File: config.mk
export PLATFORM = asap7
export DESIGN_NAME = rf_xpr_t
export DESIGN_NICKNAME = d
export VERILOG_FILES = /design/src/rtl/rf_xpr_t.sv
export SDC_FILE = /design/constraint.sdc
export NUM_CORES = 2
export LEC_CHECK = 0
export BUFFER_PORTS_ARGS = -buffer_cell BUFx2_ASAP7_75t_R
export CELL_PAD_IN_SITES_DETAIL_PLACEMENT = 0
export CELL_PAD_IN_SITES_GLOBAL_PLACEMENT = 1
export CORE_MARGIN = 2.5
export CORE_UTILIZATION = 35
export CORNER = TC
export DETAILED_ROUTE_END_ITERATION = 8
export PLACE_DENSITY_LB_ADDON = 0.1
export SLEW_MARGIN = 25
export SYNTH_ARGS = -nofsm -noshare
export SYNTH_HDL_FRONTEND = slang
export SYNTH_SLANG_ARGS = --single-unit
File: constraint.sdc
# times in ps, capacitances in fF
create_clock -name CLK -period 8230 [get_ports CLK]
set_clock_uncertainty 5 [all_clocks]
set_input_delay 411.5 -clock CLK [delete_from_list [all_inputs] [get_ports CLK]]
set_output_delay 411.5 -clock CLK [all_outputs]
set_load 10 [all_outputs]
File: src/rtl/rf_xpr_t.sv
// 32x32 general-purpose register file: x0 reads zero, two registered read ports, write-through bypass, pending-write scoreboard.
// Reads take 1 cycle (Q after the edge) and BUSY is combinational; there is no backpressure, so decode gates RE and issue on BUSY.
module rf_xpr_t (
    input  logic        CLK,
    input  logic        RST,
    input  logic [31:0] rf_xpr_wrt0_D,
    input  logic [4:0]  rf_xpr_wrt0_WA,
    input  logic        rf_xpr_wrt0_WE,
    input  logic [4:0]  rf_xpr_rd0_RA,
    input  logic        rf_xpr_rd0_RE,
    output logic [31:0] rf_xpr_rd0_Q,
    output logic        rf_xpr_rd0_BUSY,
    input  logic [4:0]  rf_xpr_rd1_RA,
    input  logic        rf_xpr_rd1_RE,
    output logic [31:0] rf_xpr_rd1_Q,
    output logic        rf_xpr_rd1_BUSY,
    input  logic [4:0]  sb_set_WA,
    input  logic        sb_set_WE
);

    logic [31:0] regs [1:31];
    logic [31:1] pend;
    logic [31:1] pend_nxt;

    logic        wr_en;
    logic        set_en;
    logic        wr_hit0;
    logic        wr_hit1;
    logic [31:0] rd0_val;
    logic [31:0] rd1_val;

    assign wr_en   = rf_xpr_wrt0_WE && (rf_xpr_wrt0_WA != 5'd0);
    assign set_en  = sb_set_WE && (sb_set_WA != 5'd0);
    assign wr_hit0 = wr_en && (rf_xpr_wrt0_WA == rf_xpr_rd0_RA);
    assign wr_hit1 = wr_en && (rf_xpr_wrt0_WA == rf_xpr_rd1_RA);

    // A write-back this cycle forwards its data and releases the stall at once.
    always_comb begin
        rd0_val = 32'd0;
        if (rf_xpr_rd0_RA != 5'd0) begin
            rd0_val = wr_hit0 ? rf_xpr_wrt0_D : regs[rf_xpr_rd0_RA];
        end
    end

    always_comb begin
        rd1_val = 32'd0;
        if (rf_xpr_rd1_RA != 5'd0) begin
            rd1_val = wr_hit1 ? rf_xpr_wrt0_D : regs[rf_xpr_rd1_RA];
        end
    end

    assign rf_xpr_rd0_BUSY = (rf_xpr_rd0_RA != 5'd0) && pend[rf_xpr_rd0_RA] && !wr_hit0;
    assign rf_xpr_rd1_BUSY = (rf_xpr_rd1_RA != 5'd0) && pend[rf_xpr_rd1_RA] && !wr_hit1;

    // Set is applied after clear: a new producer issuing wins over the retiring one.
    always_comb begin
        pend_nxt = pend;
        if (wr_en) begin
            pend_nxt[rf_xpr_wrt0_WA] = 1'b0;
        end
        if (set_en) begin
            pend_nxt[sb_set_WA] = 1'b1;
        end
    end

    always_ff @(posedge CLK or posedge RST) begin
        if (RST) begin
            for (int i = 1; i < 32; i++) begin
                regs[i] <= 32'd0;
            end
        end else if (wr_en) begin
            regs[rf_xpr_wrt0_WA] <= rf_xpr_wrt0_D;
        end
    end

    always_ff @(posedge CLK or posedge RST) begin
        if (RST) begin
            pend         <= '0;
            rf_xpr_rd0_Q <= 32'd0;
            rf_xpr_rd1_Q <= 32'd0;
        end else begin
            pend <= pend_nxt;
            if (rf_xpr_rd0_RE) begin
                rf_xpr_rd0_Q <= rd0_val;
            end
            if (rf_xpr_rd1_RE) begin
                rf_xpr_rd1_Q <= rd1_val;
            end
        end
    end

endmodule

==> impl_metrics.yaml <==
final_layout:
  drive_gt1_frac: 0.3281
  ff_latch_area_sq_um: 412.1
  n_fill_cell: 14180
  antennaDiodeCount: 0
  syn_to_final_growth_pct: 7.972
  multi_input_area_sq_um: 514.8
  final_nets: 8208
  final_cells: 8801
cts:
  clock_path_buffers: 3
  postCtsResizedCells: 0
  tritoncts: "built"
  clkSlewWorstSetupHoldPaths_ps: 18
  clock-sinks: 1087
  cts_hold_buf: 0
  cts_setup_buffers: 0
  cts-buffers-inserted: 71
  clk_latency_ps: 107
  h-tree-depth: 3
  cts-root-buf: "BUFx16f"
critical_path:
  cpPeakStageDelay_ps: 96
  critPathArrivalTime_ps: 903
  critical_path_class: "in2out"
  cpLargestDelayFamily: "buffers and inverters"
  slowest_stage: "INVx4"
  startpoint_type: "primary input"
  end_kind: "primary output"
  path_max_fanout: 82
  critical_path_buf_inv_count: 4
  cp.required_ps: 7814
  path_cells: "BUFx8, INVx4, BUFx3, OA211x2, AOI21x1, AO21x1, OA21x2, OA211x2, BUFx2"
  crit_top_cell: "OA211x2"
grt:
  grt_remaining_overflow: 0
  track_usage: 0.1315
  grt_pass1_wl_microns: 52680
  grt_pass1_vias: 65420
  grt_max_degree: 115
route:
  drc_errors: 0
  drt-wirelength-per-cell_microns: 4.528
  wirelength_microns: 39860
  firstDrtPassIters: 4
  num_vias: 83090
  vias_per_cell: 9.441
  antenna_left: 0
  drtIter0Drc: 2098
placed_design:
  portBuffers: 123
  dp_hpwl_microns: 22040
  dp_cells: 8650
  routabilityCongestion: 0.5807
  pre_cts_ws_ps: 6941
flow_run:
  max_cap_viol_count: 0
sta:
  fin_setup_tns_ps: 0
  max_freq_ghz: 0.7580
  worst_slack_ps: 6911
  setup_viol: 0
  rsz0062_at_grt: "no"
  slew_violations: 0
  min_period_ps: 1319
  worst_pin_slew_ps: 281.5
  final-hold-violation-count: 0
  slew-limit-headroom: 0.1202
  min_period_over_period: 0.1603
power:
  clkPwrFrac: 0.312
  seqPwrFrac: 0.389
  leakagePower_uw: 0.7670
  switching_share: 0.3103
  intPower_uw: 375.5
  p_sw_uw: 169.3
  cellPowerDensity_nw_per_um2: 499.8
  pwr-share-comb: 0.299
  ir_drop_mv: 0.3080
die:
  die_area_sq_um: 3451
  fp.dieH_microns: 58.75
  die_x_microns: 58.75
  core_area_sq_um: 2870
  start_util: 0.3523
  io_pins: 124
  rows: 198
yosys:
  synth_cell_types: 31
  synth_area_sq_um: 1011
  synth.most_common_cell: "NAND2x1"
  yosys.area.top_type: "DFFASRHQNx1"
  synth_area_leaders: "DFFASRHQNx1, OA21x2, NAND2x1"
  syn_avg_cell_area_sq_um: 0.1355
  synth_top_area_frac: 0.4076
  ys_top_cells_by_count: "NAND2x1, OA21x2, DFFASRHQNx1, OA211x2, BUFx2"
  synthCells: 7462
  ys_ff_latch: 1087
  synthArstFlopShare: 1.000
  synth.yosys.seq_area_share: 0.4076
  yosysWarnings: 1
  yosys_most_used_dff: "DFFASRHQNx1"
min_path:
  hold_path.class: "reg2reg"
status:
  status: "finished clean"
-- worst paths after layout --
kind,slack [ps],startpoint,cells past startpoint,end
worst max-delay path,6911,rf_xpr_rd1_RA[0],9,rf_xpr_rd1_BUSY
worst min-delay path,51,rf_xpr_rd1_Q[17],1,rf_xpr_rd1_Q[17]
worst max register to register,7942,regs[459],6,rf_xpr_rd0_Q[11]
worst min register to register,51,rf_xpr_rd1_Q[17],1,rf_xpr_rd1_Q[17]
max in group asynchronous,7453,RST,6,regs[511]
min in group asynchronous,325,RST,2,regs[940]
-- layer usage --
layer  up-vias  global-route usage  routed length [microns]
M7           -           0.0009836                       36
M6           4           0.0002639                       12
M5          10             0.01602                      705
M4         425             0.03652                     4257
M3        6227              0.2674                    19200
M2       50370              0.3178                    15640
M1       26060                   -                        -
-- flip-flops by register name, indices dropped and copies added, names as in the netlist --
signal / flops
pend: 31
rf_xpr_rd0_Q: 32
rf_xpr_rd1_Q: 32
regs: 992
-- final cells by class --
type | instances | share of cell area
Inverter | 532 | 0.02173
Clock inverter | 11 | 0.001269
Sequential cell | 1087 | 0.3775
Tap cell | 596 | 0.01592
Clock buffer | 117 | 0.03590
Multi-Input combinational cell | 5057 | 0.4716
Tie cell | 1087 | 0.04355
Timing Repair Buffer | 314 | 0.03255
-- metrics by stage --
stage | hold WS, ps | total power [uW] | util | area (sq um)
6_report | 50.86 | 545.6 | 0.3804 | 1092
5_1_grt | 51.95 | 559.9 | 0.3804 | 1092
4_1_cts | 51.15 | 544.2 | 0.3776 | 1083
3_5_place_dp | 51.40 | 375.4 | 0.3634 | 1043
3_3_place_gp | 51.16 | 374.9 | 0.3632 | 1042
2_1_floorplan | 48.98 | 363.4 | - | 1059
-- worst reg2reg max path, stage delays in order (launching register included) --
cell and delay, ps:
DFFASRHQNx1 67, AND2x2 29, AO21x1 25, OA221x2 37
AO32x1 35, OA211x2 43, OAI22x1 21
-- cells by family (layout without fill, tap and decap cells) --
kind of cell / count (synthesis) / after routing / synth area share
and+or+nand+nor: 2042 / 2042 / 0.1781
DFF: 1087 / 1087 / 0.4076
xor gates and xnor gates: 10 / 10 / 0.001586
other: 1 / 1087 / 0.00004326
AOI/OAI and AO/OA: 3005 / 3005 / 0.3295
buffers and inverters: 1317 / 974 / 0.08319
-- cell usage in the layout, fill, tap and decap left out, drive strengths merged --
| master | Yosys | final |
|---|---|---|
| OR3 | 167 | 167 |
| NAND2 | 1248 | 1248 |
| OA211 | 671 | 671 |
| AO31 | 8 | 8 |
| AOI21 | 10 | 10 |
| AO21 | 576 | 576 |
| DFFASRHQN | 1087 | 1087 |
| AOI211 | 149 | 149 |
| CKINVDC | 0 | 1 |
| OR2 | 143 | 143 |
| OR4 | 79 | 79 |
| OR5 | 1 | 1 |
| OA21 | 1236 | 1236 |
| OA221 | 23 | 23 |
| BUF | 785 | 431 |
| AO221 | 114 | 114 |
| AND3 | 80 | 80 |
| TIEHI | 1 | 1087 |
| AO32 | 35 | 35 |
| XOR2 | 10 | 10 |
| OAI22 | 62 | 62 |
| AND2 | 141 | 141 |
| NOR2 | 183 | 183 |
| INV | 532 | 542 |
| OAI21 | 121 | 121 |
-- power groups by stage --
stage	combinational, uW	clock [uW]	sequential, uW
finish	163	170	212
global route	170	176	214
CTS	161	171	212
detailed placement	160	0	215
global placement	160	0	215
floorplan	141	0	222
Note: power is estimated with default switching activity, not from simulation.
